## src/rtl/switch_port.sv

```systemverilog
// Switch input port: synchronises and debounces board switches, holds a stable
// word for the CPU and flags changes (new_data) and missed changes (overrun).
module switch_port #(
  parameter int unsigned WORD_W    = 8,
  parameter int unsigned OP_W      = 3,
  parameter int unsigned DEB_W     = 4,
  parameter int unsigned DATA_ADDR = 2**(WORD_W-OP_W)-1,
  parameter int unsigned STAT_ADDR = 2**(WORD_W-OP_W)-3
) (
  input  logic                     clock,
  input  logic                     n_reset,
  input  logic [WORD_W-1:0]        switches,
  input  logic [WORD_W-OP_W-1:0]   Daddress,
  input  logic                     rd_strobe,
  output logic [WORD_W-1:0]        Sdata,
  output logic                     new_data,
  output logic                     overrun
);

  localparam int unsigned ADDR_W = WORD_W - OP_W;
  localparam logic [ADDR_W-1:0] DATA_A  = ADDR_W'(DATA_ADDR);
  localparam logic [ADDR_W-1:0] STAT_A  = ADDR_W'(STAT_ADDR);
  localparam logic [DEB_W-1:0]  CNT_MAX = {DEB_W{1'b1}};

  logic [WORD_W-1:0] sync1_q, sync1_d;
  logic [WORD_W-1:0] sync2_q, sync2_d;
  logic [WORD_W-1:0] cand_q, cand_d;
  logic [WORD_W-1:0] stable_q, stable_d;
  logic [DEB_W-1:0]  cnt_q, cnt_d;
  logic              new_data_q, new_data_d;
  logic              overrun_q, overrun_d;

  logic update_c;
  logic rd_data_c;
  logic rd_stat_c;

  // A candidate is accepted once it has been seen steady for the full window.
  assign update_c  = (sync2_q == cand_q) && (cnt_q == CNT_MAX) && (cand_q != stable_q);
  assign rd_data_c = rd_strobe && (Daddress == DATA_A);
  assign rd_stat_c = rd_strobe && (Daddress == STAT_A);

  always_comb begin
    sync1_d    = switches;
    sync2_d    = sync1_q;
    cand_d     = cand_q;
    cnt_d      = cnt_q;
    stable_d   = stable_q;
    new_data_d = new_data_q;
    overrun_d  = overrun_q;

    if (sync2_q != cand_q) begin
      cand_d = sync2_q;
      cnt_d  = '0;
    end else if (cnt_q != CNT_MAX) begin
      cnt_d = cnt_q + DEB_W'(1);
    end

    if (update_c) begin
      stable_d = cand_q;
    end

    // Set beats clear so a change landing on a read edge is never lost.
    if (update_c) begin
      new_data_d = 1'b1;
    end else if (rd_data_c) begin
      new_data_d = 1'b0;
    end

    if (update_c && new_data_q) begin
      overrun_d = 1'b1;
    end else if (rd_stat_c) begin
      overrun_d = 1'b0;
    end
  end

  always_ff @(posedge clock or negedge n_reset) begin
    if (!n_reset) begin
      sync1_q    <= '0;
      sync2_q    <= '0;
      cand_q     <= '0;
      cnt_q      <= '0;
      stable_q   <= '0;
      new_data_q <= 1'b0;
      overrun_q  <= 1'b0;
    end else begin
      sync1_q    <= sync1_d;
      sync2_q    <= sync2_d;
      cand_q     <= cand_d;
      cnt_q      <= cnt_d;
      stable_q   <= stable_d;
      new_data_q <= new_data_d;
      overrun_q  <= overrun_d;
    end
  end

  always_comb begin
    Sdata = '0;
    if (Daddress == DATA_A) begin
      Sdata = stable_q;
    end else if (Daddress == STAT_A) begin
      Sdata = {{(WORD_W-2){1'b0}}, overrun_q, new_data_q};
    end
  end

  assign new_data = new_data_q;
  assign overrun  = overrun_q;

endmodule
```

## config.mk

```make
export PLATFORM = ihp-sg13g2
export DESIGN_NAME = switch_port
export DESIGN_NICKNAME = d
export VERILOG_FILES = /design/src/rtl/switch_port.sv
export SDC_FILE = /design/constraint.sdc
export NUM_CORES = 1
export LEC_CHECK = 0
export BUFFER_PORTS_ARGS = -buffer_cell sg13g2_buf_2
export CAP_MARGIN = 20
export CORE_MARGIN = 20
export CORE_UTILIZATION = 49
export DETAILED_ROUTE_END_ITERATION = 10
export PLACE_DENSITY = 0.76
export REMOVE_ABC_BUFFERS = 1
export SKIP_CTS_REPAIR_TIMING = 1
export SLEW_MARGIN = 40
export SYNTH_ARGS = -nofsm -noshare
export SYNTH_HDL_FRONTEND = slang
export SYNTH_SLANG_ARGS = --single-unit
```

## constraint.sdc

```tcl
create_clock -name clock -period 1 [get_ports clock]
set_input_delay 0.15 -clock clock [delete_from_list [all_inputs] [get_ports clock]]
set_output_delay 0.15 -clock clock [all_outputs]
set_load 0.05 [all_outputs]
```

## ihp-sg13g2_excerpts/config.mk

```make
# From ihp-sg13g2/config.mk (excerpt)
# The design's config.mk overrides what is set with ?=.
export DONT_USE_CELLS += \
sg13g2_lgcp_1 \
sg13g2_sighold \
sg13g2_slgcp_1 \
sg13g2_dfrbp_2
export IO_PLACER_V ?= Metal2
export IO_PLACER_H ?= Metal3
export MIN_ROUTING_LAYER    ?= Metal2
export MAX_ROUTING_LAYER    ?= Metal5
```

## ihp-sg13g2_excerpts/tech.lef

```lef
# From ihp-sg13g2/lef/sg13g2_tech.lef (excerpt)
LAYER Metal2
  TYPE ROUTING ;
  DIRECTION VERTICAL ;
  PITCH 0.48 ;
  WIDTH 0.20 ;
END Metal2
LAYER Metal3
  TYPE ROUTING ;
  DIRECTION HORIZONTAL ;
  PITCH 0.42 ;
  WIDTH 0.20 ;
END Metal3
LAYER Metal4
  TYPE ROUTING ;
  DIRECTION VERTICAL ;
  PITCH 0.48 ;
  WIDTH 0.20 ;
END Metal4
LAYER Metal5
  TYPE ROUTING ;
  DIRECTION HORIZONTAL ;
  PITCH 0.42 ;
  WIDTH 0.20 ;
END Metal5
# From ihp-sg13g2/lef/sg13g2_stdcell.lef (excerpt)
SITE CoreSite
  CLASS CORE ;
  SIZE 0.48 BY 3.78 ;
END CoreSite
```

## ihp-sg13g2_excerpts/setRC.tcl

```tcl
# From ihp-sg13g2/setRC.tcl (excerpt)
# kohm/um and pF/um, for estimates until the routed wires are extracted.
set_layer_rc -layer Metal2 -resistance 2.53519E-03 -capacitance 1.69121E-04
set_layer_rc -layer Metal3 -resistance 1.54329E-03 -capacitance 1.82832E-04
set_layer_rc -layer Metal4 -resistance 6.31424E-04 -capacitance 1.66454E-04
set_layer_rc -layer Metal5 -resistance 6.84051E-04 -capacitance 8.57431E-05
set_wire_rc -signal -resistance 2.07259E-03 -capacitance 1.73072E-04
set_wire_rc -clock -resistance 2.48603E-03 -capacitance 1.44812E-04
```

## ihp-sg13g2_excerpts/cells.lib

```liberty
/* Excerpt of the cell library that the flow read, with its values unchanged. It holds, for a
   selection of cell families, the type with the most instances after synthesis (run 1). Some cells
   of the worst setup path after layout (run 1) are included. Delay tables are given for some arcs
   of that path. Of an arc's conditions, only those that set its delay on the path are kept.
   Everything else is left out. */
/* ihp-sg13g2/lib/sg13g2_stdcell_typ_1p20V_25C.lib */
library (sg13g2_stdcell_typ_1p20V_25C) {
  delay_model : table_lookup;
  capacitive_load_unit (1,pf);
  leakage_power_unit : "1pW";
  time_unit : "1ns";
  voltage_unit : "1V";
  nom_temperature : 25;
  nom_voltage : 1.2;
  operating_conditions (sg13g2_stdcell_typ_1p20V_25C) {
    process : 1;
    temperature : 25;
    voltage : 1.2;
  }
  lu_table_template (TIMING_DELAY_7x7ds1) {
    variable_1 : input_net_transition;
    variable_2 : total_output_net_capacitance;
  }
  cell (sg13g2_and2_1) {
    area : 9.072;
    cell_leakage_power : 137.61;
    pin (X) {
      direction : "output";
      function : "(A*B)";
    }
    pin (A) {
      direction : "input";
      capacitance : 0.00254256;
    }
    pin (B) {
      direction : "input";
      capacitance : 0.00253612;
    }
  }
  cell (sg13g2_buf_1) {
    area : 7.2576;
    cell_leakage_power : 110.317;
    pin (X) {
      direction : "output";
      function : "A";
    }
    pin (A) {
      direction : "input";
      capacitance : 0.00226339;
    }
  }
  cell (sg13g2_dfrbpq_1) {
    area : 48.9888;
    cell_leakage_power : 510.516;
    pin (Q) {
      direction : "output";
      function : "IQ";
    }
    pin (CLK) {
      direction : "input";
      capacitance : 0.00276968;
    }
    pin (D) {
      direction : "input";
      capacitance : 0.00141962;
    }
    pin (RESET_B) {
      direction : "input";
      capacitance : 0.00508666;
    }
    ff (IQ,IQN) {
      clear : "RESET_B'";
      clocked_on : "CLK";
      next_state : "D";
    }
  }
  cell (sg13g2_mux2_1) {
    area : 18.144;
    cell_leakage_power : 246.339;
    pin (X) {
      direction : "output";
      function : "(!S*A0)+(S*A1)";
      timing () {
        related_pin : "S";
        timing_sense : negative_unate;
        timing_type : combinational;
        when : "(A0 * !A1)";
        cell_rise (TIMING_DELAY_7x7ds1) {
          index_1 ("0.0186, 0.0966, 0.174, 0.3294, 0.6408, 1.263, 2.5074");
          index_2 ("0.001, 0.0234, 0.039, 0.0648, 0.108, 0.18, 0.3");
          values ( \
            "0.115562, 0.184804, 0.228487, 0.300162, 0.420002, 0.619189, 0.950864", \
            "0.148863, 0.218209, 0.261906, 0.333675, 0.453421, 0.652689, 0.984593", \
            "0.169573, 0.238893, 0.282511, 0.354227, 0.473924, 0.673092, 1.00505", \
            "0.198968, 0.268352, 0.312032, 0.383808, 0.503451, 0.702602, 1.03451", \
            "0.239616, 0.309238, 0.352924, 0.424786, 0.544443, 0.743686, 1.07545", \
            "0.291374, 0.361519, 0.405289, 0.477068, 0.596893, 0.796155, 1.12786", \
            "0.354329, 0.426147, 0.46997, 0.541779, 0.661602, 0.861093, 1.19323" \
          );
        }
      }
    }
    pin (A0) {
      direction : "input";
      capacitance : 0.00278055;
    }
    pin (A1) {
      direction : "input";
      capacitance : 0.00288461;
    }
    pin (S) {
      direction : "input";
      capacitance : 0.00505031;
    }
  }
  cell (sg13g2_nand2_2) {
    area : 10.8864;
    pin (Y) {
      direction : "output";
      function : "!(A*B)";
      timing () {
        related_pin : "A";
        timing_sense : negative_unate;
        timing_type : combinational;
        cell_fall (TIMING_DELAY_7x7ds1) {
          index_1 ("0.0186, 0.0966, 0.174, 0.3294, 0.6408, 1.263, 2.5074");
          index_2 ("0.001, 0.0468, 0.078, 0.1296, 0.216, 0.36, 0.6");
          values ( \
            "0.027759, 0.128487, 0.194985, 0.3049, 0.488909, 0.795165, 1.30555", \
            "0.0486642, 0.169885, 0.237191, 0.347275, 0.531201, 0.837848, 1.34838", \
            "0.0604594, 0.205843, 0.277278, 0.388975, 0.572965, 0.879277, 1.39052", \
            "0.0763355, 0.262417, 0.345925, 0.467489, 0.655471, 0.962134, 1.4726", \
            "0.099341, 0.346731, 0.452737, 0.598365, 0.809961, 1.12933, 1.64114", \
            "0.131764, 0.467953, 0.607116, 0.796369, 1.05556, 1.42464, 1.97195", \
            "0.178595, 0.631576, 0.82412, 1.07624, 1.41814, 1.88283, 2.53313" \
          );
        }
      }
    }
    pin (A) {
      direction : "input";
      capacitance : 0.00559162;
    }
    pin (B) {
      direction : "input";
      capacitance : 0.00571313;
    }
  }
  cell (sg13g2_xnor2_1) {
    area : 14.5152;
    cell_leakage_power : 194.767;
    pin (Y) {
      direction : "output";
      function : "!(A^B)";
    }
    pin (A) {
      direction : "input";
      capacitance : 0.00562179;
    }
    pin (B) {
      direction : "input";
      capacitance : 0.00508831;
    }
  }
}
```

The excerpt's cells in the synthesized netlist (run 1)
Cells by type
  dfrbpq_1: number 38, area of all instances 1861.6 um^2
  mux2_1: number 9, area of all instances 163.3 um^2
  xnor2_1: number 8, area of all instances 116.1 um^2
  and2_1: number 8, area of all instances 72.6 um^2
  buf_1: number 8, area of all instances 58.1 um^2
  nand2_2: number 1, area of all instances 10.9 um^2
  types not in the excerpt (13): number 39, area of all instances 406.4 um^2
  all cells: number 111, area of all instances 2688.9 um^2

Slew, load and delay along the final worst setup path (run 1)
With extracted wires. A load is pins plus wire; the timer also models wire resistance, so a delay can differ from the table's value at that load.
Start of the path
  kind: register -> register
  launch clock arrival: 0.2142 ns
Arcs
  dfrbpq_2: timing arc CLK to Q, edge in and out rise to rise, input wire delay 0.0000 ns, input slew 0.0395 ns, output load 0.0185 pF, arc delay 0.2048 ns, arrival at the output 0.4190 ns
  xnor2_1: timing arc B to Y, edge in and out rise to rise, input wire delay 0.0001 ns, input slew 0.0500 ns, output load 0.0034 pF, arc delay 0.0882 ns, arrival at the output 0.5073 ns
  nand4_1: timing arc D to Y, edge in and out rise to fall, input wire delay 0.0000 ns, input slew 0.0620 ns, output load 0.0132 pF, arc delay 0.1952 ns, arrival at the output 0.7026 ns
  nor2_2: timing arc A to Y, edge in and out fall to rise, input wire delay 0.0001 ns, input slew 0.1768 ns, output load 0.0126 pF, arc delay 0.1197 ns, arrival at the output 0.8224 ns
  nand2_2: timing arc A to Y, edge in and out rise to fall, input wire delay 0.0002 ns, input slew 0.0850 ns, output load 0.0160 pF, arc delay 0.0841 ns, arrival at the output 0.9067 ns
  buf_8: timing arc A to X, edge in and out fall to fall, input wire delay 0.0001 ns, input slew 0.0671 ns, output load 0.0502 pF, arc delay 0.1036 ns, arrival at the output 1.0104 ns
  mux2_1: timing arc S to X, edge in and out fall to rise, input wire delay 0.0002 ns, input slew 0.0343 ns, output load 0.0047 pF, arc delay 0.1337 ns, arrival at the output 1.1442 ns
At the end point
  data arrival time: 1.1443 ns
  required time: 1.0985 ns
  setup slack: -0.0458 ns

==> flow_summary_export.csv, run 1 <==
group,metric,value,unit
timing,fmax,956.2,MHz
finish,multiInputGateArea,769.3,um^2
worst_setup_path,path_delay_family,"simple AND/OR/NAND/NOR gates",
pwr,power_frac_clock,22.0,%
logic_synthesis,syn_area_per_cell,24.22,um^2
pwr,seq_power_share,72.4,%
timing,rsz0062_at_grt,"true",
clocking,cts.root.buffer_cell,"buf_4",
hold_path,hold_path.class,"input port to flop",
worst_setup_path,reg2reg_depth,6,
clocking,clock_path_buffers,2,
grt,antenna_found_initial,0,
detailed_routing,dr.pass1.iters,2,
timing,fin_crit,1046,ps
floorplanning,dieArea,13010,um^2
hold_path,hold_depth,1,
timing,timing.hold.ws,21.86,ps
pwr,ir_worst_vdd,0.005551,V
worst_setup_path,crit_end,"stable_q[1]",
pwr,p_comb_share,5.5,%
worst_setup_path,crit_buf_inv,1,
timing,drv_fanout,0,
clocking,path_clk_slew,40,ps
detailed_routing,routed_wl,4.073,mm
placed_design,hpwlAfterDp,3.160,mm
detailed_routing,ant_nets,0,
grt,grt_usage,4.773,%
finish,fillerInstances,210,
finish,seqCellArea,1876,um^2
logic_synthesis,syn_inst,111,
floorplanning,initial_utilization,53.46,%
logic_synthesis,synth_area_leaders,"dfrbpq_1 (69%), mux2_1 (6.1%), xnor2_1 (4.3%)",
worst_setup_path,r2r_end,"stable_q[1]",
pwr,p_leak,132.9,nW
clocking,numClockSinks,38,
timing,fin_ws,-45.80,ps
detailed_routing,drc,0,
placed_design,port_buffers,25,
clocking,cts_buffers,9,
worst_setup_path,endpoint_kind,"flop",
clocking,tritoncts,"built",
timing,report.final.setup_viol,9,
detailed_routing,drtIter0Drc,30,
worst_setup_path,crit_chain,"xnor2_1, nand4_1, nor2_2, nand2_2, buf_8, mux2_1",
logic_synthesis,seq_area_frac_synth,69.23,%
timing,period_share,104.6,%
finish,area_growth,24.22,%
detailed_routing,post_drt_wl_per_cell,24.54,um
logic_synthesis,ys_ff_latch,38,
grt,grt_max_degree,9,
logic_synthesis,yosysTopAreaCell,"dfrbpq_1",
worst_setup_path,arrival,1140,ps
detailed_routing,wl_metal2,2.255,mm
status,status,"finished with violations",
job,cap_violations,0,
timing,hold_viol,0,
logic_synthesis,synth_top_area_share,69.23,%
floorplanning,core_area,5030,um^2
detailed_routing,metal4_length,55,um
pwr,swShare,14.60,%
logic_synthesis,synthDistinctLibCells,19,
detailed_routing,wl_metal3,1.762,mm
grt,grt_pass1_vias,966,
finish,n_antenna_cell,0,
clocking,htree_levels,3,
pwr,power_switching,0.0004279,W
worst_setup_path,r2r_slack,-50,ps
grt,overflow,0,
floorplanning,num_rows,18,
grt,grt_pass1_wl,6.285,mm
placed_design,place_congestion,0.4952,
timing,slew_violations,0,
worst_setup_path,slowest_stage,"dfrbpq_2",
clocking,clk_latency,210,ps
timing,finClkSkew,3.175,ps
worst_setup_path,cp.depth,6,
logic_synthesis,synth-warning-count,1,
timing,maxSlewHeadroom,91.83,%
floorplanning,die_y,114.1,um
worst_setup_path,start_kind,"flop",
floorplanning,die_w,114.1,um
status,violations,"setup timing",
floorplanning,ioPinCount,26,
finish,fin_nets,182,
detailed_routing,num_vias,906,
worst_setup_path,reg2reg_from,"cand_q[7]",
worst_setup_path,crit_fanout,8,
worst_setup_path,max_stage_delay,200,ps
floorplanning,tap_cells,0,
worst_setup_path,cp.required,1100,ps
pwr,powerDensity,877.1,nW/um^2
detailed_routing,vias_per_cell,5.458,
timing,tightest_slew,204.9,ps
timing,fin_setup_tns,-301.1,ps
logic_synthesis,netlist_area,2689,um^2
worst_setup_path,crit_type,"flop to flop",
pwr,p_int,0.002502,W
worst_setup_path,worstSetupStartpoint,"cand_q[7]",
finish,layout-drive-gt1-share,31.93,%
-- state kept, by name, indices dropped and copies added, names as in the netlist --
name      flops
cand_q        8
stable_q      8
sync1_q       8
sync2_q       8
cnt_q         4
new_data      1
overrun       1
-- worst min-delay path by stage --
stage,slack [ps],end,start
after detailed placement,180,sync2_q[3],sync1_q[3]
after global placement,180,sync2_q[2],sync1_q[2]
after CTS,4,sync1_q[0],switches[0]
final,20,sync1_q[7],switches[7]
after global routing,0.08,sync1_q[7],switches[7]
after floorplan,180,sync1_q[0],switches[0]
-- power by group through the flow --
stage,Combinational [W],Clock [W],Sequential (W)
6_report,0.000162,0.000646,0.00212
5_1_grt,0.000175,0.000723,0.00212
4_1_cts,0.000140,0.000675,0.00211
3_5_place_dp,0.000140,0,0.00213
3_3_place_gp,0.000136,0,0.00213
2_1_floorplan,0.0000432,0,0.00216
-- metrics by stage --
stage	power (W)	cells	setup slack, ps	utilization (%)	instance area, um^2
CTS	0.002928	158	-70.77	62.37	3137
floorplan	0.002201	102	-3.654	-	2607
global route	0.003021	166	-111.3	66.41	3340
finish	0.002930	166	-45.80	66.41	3340
global placement	0.002268	147	-26.06	59.56	2996
detailed placement	0.002274	147	-54.81	59.56	2996
-- cells in the final DEF (no fill, tap or decap) --
master	Yosys	layout
inv_1	4	6
a21oi_1	4	1
nor2_2	1	2
nor4_2	0	2
nor4_1	3	1
nand4_1	3	3
mux2_1	9	9
a21oi_2	0	3
dlygate4sd3_1	0	6
buf_4	0	9
dfrbpq_2	0	8
xnor2_1	8	8
buf_8	1	3
nand2_1	8	7
and2_1	8	8
and3_1	1	1
o21ai_1	3	3
buf_2	0	24
nand2_2	1	2
a21o_1	1	1
buf_1	8	20
xor2_1	8	8
dfrbpq_1	38	30
and4_1	1	1
-- Yosys cell counts --
library cell,instances
buf_1,8
nor4_1,3
nand4_1,3
a21oi_1,4
o21ai_1,3
nor2_2,1
nand2_1,8
a21o_1,1
and2_1,8
dfrbpq_1,38
xnor2_1,8
and4_1,1
xor2_1,8
nand2_2,1
and3_1,1
nor2_1,1
mux2_1,9
buf_8,1
inv_1,4
-- metal layers --
| metal | up-vias | track usage, % | share of wire [%] |
|---|---|---|---|
| Metal1 | 504 | - | - |
| Metal2 | 396 | 11.75 | 55 |
| Metal3 | 6 | 7.808 | 43 |
| Metal4 | 0 | 0 | 1.4 |
| Metal5 | - | 0 | 0 |
-- layout make-up --
class                   instances  area share, %
clock buffers                   9          3.911
flip-flops and latches         38          56.17
repair buffers                 53          15.92
clock inverters                 2         0.3259
inverters                       4         0.6518
multi-input cells              60          23.03
-- cells by family (layout without fill, tap and decap cells) --
group | Yosys count | after routing | synth area share (%)
flip-flops | 38 | 38 | 69.23
XOR/XNOR | 16 | 16 | 8.637
multiplexers | 9 | 9 | 6.073
AND/OR/NAND/NOR | 27 | 27 | 9.379
AO/OA/AOI/OAI | 8 | 8 | 2.834
buffers and inverters | 13 | 68 | 3.846
(Power assumes the default switching activity.)
==> inputs of run 2 (changes only) <==
- GPL_TIMING_DRIVEN: unset -> 0
==> flow_summary_export.csv, run 2 (synthesis results as in run 1) <==
group,metric,value,unit
finish,layout_common_cells,"dfrbpq_1 (31), buf_2 (20), buf_4 (14), buf_1 (14), mux2_1 (9)",
timing,period_share,105.8,%
finish,layout-drive-gt1-share,30.13,%
timing,fmax,945.6,MHz
grt,overflow,0,
timing,rsz0062_at_grt,"true",
clocking,cts.root.buffer_cell,"buf_4",
timing,hold_viol,0,
finish,area_growth,19.57,%
hold_path,hold_depth,1,
finish,fillerInstances,234,
floorplanning,dieArea,13010,um^2
grt,grt_pass1_vias,882,
worst_setup_path,crit_type,"flop to flop",
clocking,numClockSinks,38,
detailed_routing,drc,0,
finish,fin_area,3215,um^2
pwr,power,0.002916,W
worst_setup_path,start_kind,"flop",
finish,fin_nets,172,
timing,fin_ws,-57.52,ps
detailed_routing,routed_wl,3.632,mm
clocking,path_clk_slew,40,ps
worst_setup_path,endpoint_kind,"flop",
floorplanning,core_area,5030,um^2
detailed_routing,post_drt_wl_per_cell,23.28,um
timing,finClkSkew,3.167,ps
floorplanning,die_w,114.1,um
floorplanning,ioPinCount,26,
detailed_routing,ant_nets,0,
grt,grt_max_degree,9,
clocking,tritoncts,"built",
detailed_routing,vias_per_cell,5.397,
floorplanning,initial_utilization,53.46,%
hold_path,hold_path.class,"input port to flop",
job,cap_violations,0,
placed_design,place_congestion,0.4903,
clocking,cts_buffers,9,
grt,grt_usage,4.123,%
detailed_routing,drtIter0Drc,33,
pwr,ir_worst_vdd,0.008800,V
pwr,powerDensity,907.0,nW/um^2
worst_setup_path,cp.required,1100,ps
grt,antenna_found_initial,0,
placed_design,placed_area,2892,um^2
timing,tightest_slew,219.5,ps
finish,mostFrequentLayoutCell,"dfrbpq_1",
pwr,p_leak,135.3,nW
grt,grt_pass1_wl,5.472,mm
clocking,clk_latency,210,ps
timing,maxSlewHeadroom,91.25,%
worst_setup_path,r2r_slack,-60,ps
floorplanning,die_y,114.1,um
status,violations,"setup timing",
clocking,clock_path_buffers,2,
worst_setup_path,crit_fanout,8,
worst_setup_path,reg2reg_depth,6,
timing,fin_crit,1058,ps
placed_design,hpwlAfterDp,2.759,mm
clocking,htree_levels,3,
status,status,"finished with violations",
worst_setup_path,arrival,1160,ps
floorplanning,num_rows,18,
timing,slew_violations,0,
floorplanning,tap_cells,0,
timing,drv_fanout,0,
finish,n_antenna_cell,0,
placed_design,port_buffers,25,
detailed_routing,dr.pass1.iters,3,
detailed_routing,num_vias,842,
timing,report.final.setup_viol,9,
run 2: final timing paths:
path,start,to
min,switches[7],sync1_q[7]
max reg2reg,cand_q[6],stable_q[6]
max in group asynchronous,n_reset,cand_q[1]
max,cand_q[6],stable_q[6]
min in group asynchronous,n_reset,stable_q[7]
min reg2reg,sync1_q[7],sync2_q[7]
run 2: layer usage:
layer | vias to the layer above | wire length (um) | GRT usage, %
Metal1 | 480 | - | -
Metal2 | 358 | 1924 | 10.14
Metal3 | 4 | 1683 | 6.758
Metal4 | 0 | 25 | 0
Metal5 | - | 0 | 0
run 2: layout make-up:
type	count	area, um^2	share of cell area (%)
clock inverter	2	10.89	0.3386
timing repair buffer	43	428.2	13.32
clock buffer	9	130.6	4.063
sequential	38	1874	58.30
multi-input combinational	60	749.3	23.31
inverter	4	21.77	0.6772
run 2: power by group:
group	internal [W]	switching [W]
sequential	0.00209	0.0000246
clock	0.000335	0.000311
combinational	0.0000634	0.0000868
total	0.00249	0.000423
run 2: stage by stage:
stage          setup WS [ps]  util [%]  instances  TNS [ps]  hold WS [ps]
2_1_floorplan         -3.654         -        102    -29.07         182.2
3_3_place_gp          -141.1     56.35        127     -1626         184.0
3_5_place_dp          -250.3     57.50        135     -2603         184.2
4_1_cts               -260.8     60.32        146     -2750         10.97
5_1_grt               -138.6     63.93        156     -1170        0.7552
6_report              -57.52     63.93        156    -440.2         20.12
run 2: worst max-delay path, stage by stage, from the launching register on:
cell and delay (ps):
dfrbpq_1 220, xnor2_1 110, nand4_1 170, nor2_2 130
nand2_2 80, buf_8 100, mux2_1 130
==> inputs of run 3 (changes only) <==
- SLEW_MARGIN: 40 -> unset
- clock period: 1 -> 0.9 ns (I/O delays scaled with it)
==> flow_summary_export.csv, run 3 (synthesis results as in run 1) <==
group,metric,value,unit
timing,fin_ws,-158.2,ps
clocking,clock_path_buffers,2,
detailed_routing,drtIter0Drc,31,
floorplanning,initial_utilization,53.46,%
placed_design,hpwlAfterDp,2.759,mm
finish,seqCellArea,1878,um^2
timing,finClkSkew,3.165,ps
clocking,cts_buffers,9,
pwr,power_frac_clock,21.9,%
clocking,htree_levels,3,
worst_setup_path,crit_chain,"xnor2_1, nand4_1, nor2_2, nand2_2, buf_8, mux2_1",
timing,maxSlewHeadroom,91.45,%
clocking,tritoncts,"built",
hold_path,hold_path.class,"input port to flop",
worst_setup_path,slowest_stage,"dfrbpq_2",
placed_design,port_buffers,25,
floorplanning,num_rows,18,
timing,fin_crit,1058,ps
detailed_routing,dr.pass1.iters,3,
worst_setup_path,crit_buf_inv,1,
finish,multiInputGateArea,778.4,um^2
finish,n_antenna_cell,0,
status,status,"finished with violations",
timing,period_share,117.6,%
worst_setup_path,path_delay_family,"simple AND/OR/NAND/NOR gates",
pwr,power_switching,0.0004746,W
job,cap_violations,0,
pwr,p_int,0.002797,W
floorplanning,die_y,114.1,um
grt,grt_max_degree,9,
worst_setup_path,cp.depth,6,
floorplanning,tap_cells,0,
worst_setup_path,endpoint_kind,"flop",
floorplanning,ioPinCount,26,
hold_path,holdCritStartpoint,"rd_strobe",
floorplanning,core_area,5030,um^2
grt,grt_pass1_wl,5.472,mm
pwr,p_leak,130.1,nW
timing,rsz0062_at_grt,"true",
grt,antenna_found_initial,0,
hold_path,min_to,"new_data",
finish,layout_common_cells,"dfrbpq_1 (29), buf_1 (15), buf_2 (15)",
worst_setup_path,start_kind,"flop",
finish,mostFrequentLayoutCell,"dfrbpq_1",
finish,fillerInstances,206,
status,violations,"setup timing",
pwr,powerDensity,941.2,nW/um^2
worst_setup_path,r2r_end,"stable_q[6]",
pwr,ir_worst_vdd,0.009764,V
floorplanning,die_w,114.1,um
timing,fmax,945.0,MHz
clocking,cts.root.buffer_cell,"buf_4",
timing,timing.hold.ws,153.3,ps
worst_setup_path,crit_fanout,8,
grt,overflow,0,
clocking,path_clk_slew,40,ps
timing,hold_viol,0,
pwr,seq_power_share,72.0,%
worst_setup_path,reg2reg_from,"cand_q[7]",
hold_path,hold_depth,3,
detailed_routing,post_drt_wl_per_cell,23.54,um
grt,grt_pass1_vias,882,
clocking,numClockSinks,38,
worst_setup_path,reg2reg_depth,6,
finish,fin_nets,178,
finish,layout-drive-gt1-share,33.95,%
detailed_routing,vias_per_cell,5.284,
worst_setup_path,max_stage_delay,200,ps
timing,report.final.setup_viol,12,
detailed_routing,ant_nets,0,
detailed_routing,drc,0,
timing,tightest_slew,214.5,ps
worst_setup_path,r2r_slack,-160,ps
pwr,p_comb_share,6.1,%
worst_setup_path,cp.required,1000,ps
worst_setup_path,arrival,1160,ps
pwr,swShare,14.51,%
finish,area_growth,29.28,%
worst_setup_path,crit_type,"flop to flop",
floorplanning,dieArea,13010,um^2
grt,grt_usage,4.123,%
timing,drv_fanout,0,
clocking,clk_latency,210,ps
detailed_routing,num_vias,856,
timing,slew_violations,0,
placed_design,pre_cts_slack,-350.3,ps
detailed_routing,routed_wl,3.813,mm
placed_design,place_congestion,0.4903,
## run 3: worst max path at each step
stage | startpoint | endpoint | slack (ps)
detailed placement | cand_q[4] | stable_q[6] | -350
CTS | cand_q[4] | stable_q[7] | -360
global placement | cand_q[4] | stable_q[3] | -240
finish | cand_q[7] | stable_q[6] | -160
floorplan | cand_q[1] | stable_q[5] | -100
global route | cand_q[3] | stable_q[6] | -240
## run 3: per-stage QoR
step | power, W | area [um^2] | std cells | TNS (ps) | utilization [%]
2_1_floorplan | 0.002445 | 2607 | 102 | -888.2 | -
3_3_place_gp | 0.002510 | 2834 | 127 | -3046 | 56.35
3_5_place_dp | 0.002523 | 2892 | 135 | -4387 | 57.50
4_1_cts | 0.003239 | 3034 | 146 | -4186 | 60.32
5_1_grt | 0.003368 | 3476 | 162 | -2576 | 69.12
6_report | 0.003272 | 3476 | 162 | -1530 | 69.12
## run 3: layer usage
| layer | routed length, um | part of all wire, % | GRT usage, % | up-vias |
|---|---|---|---|---|
| Metal5 | 0 | 0 | 0 | - |
| Metal4 | 31 | 0.81 | 0 | 0 |
| Metal3 | 1676 | 44 | 6.758 | 6 |
| Metal2 | 2105 | 55 | 10.14 | 356 |
| Metal1 | - | - | - | 494 |
## run 3: power by group through the flow
stage / combinational, W / sequential (W) / clock [W]
floorplan: 0.0000480 / 0.00240 / 0
global route: 0.000213 / 0.00236 / 0.000794
detailed placement: 0.000153 / 0.00237 / 0
global placement: 0.000142 / 0.00237 / 0
finish: 0.000199 / 0.00236 / 0.000716
CTS: 0.000153 / 0.00235 / 0.000739
## run 3: final cells by class
type | count | share of cell area (%)
Timing Repair Buffer | 49 | 18.89
Multi-Input combinational cell | 60 | 22.39
Inverter | 4 | 0.6263
Clock buffer | 9 | 3.758
Sequential cell | 38 | 54.02
Clock inverter | 2 | 0.3132
## run 3: worst min-delay path: cells and delay by family
kind,cells,cell delay (ps)
buffers and inverters,1,60
AO/OA/AOI/OAI,1,100
AND/OR/NAND/NOR,1,40
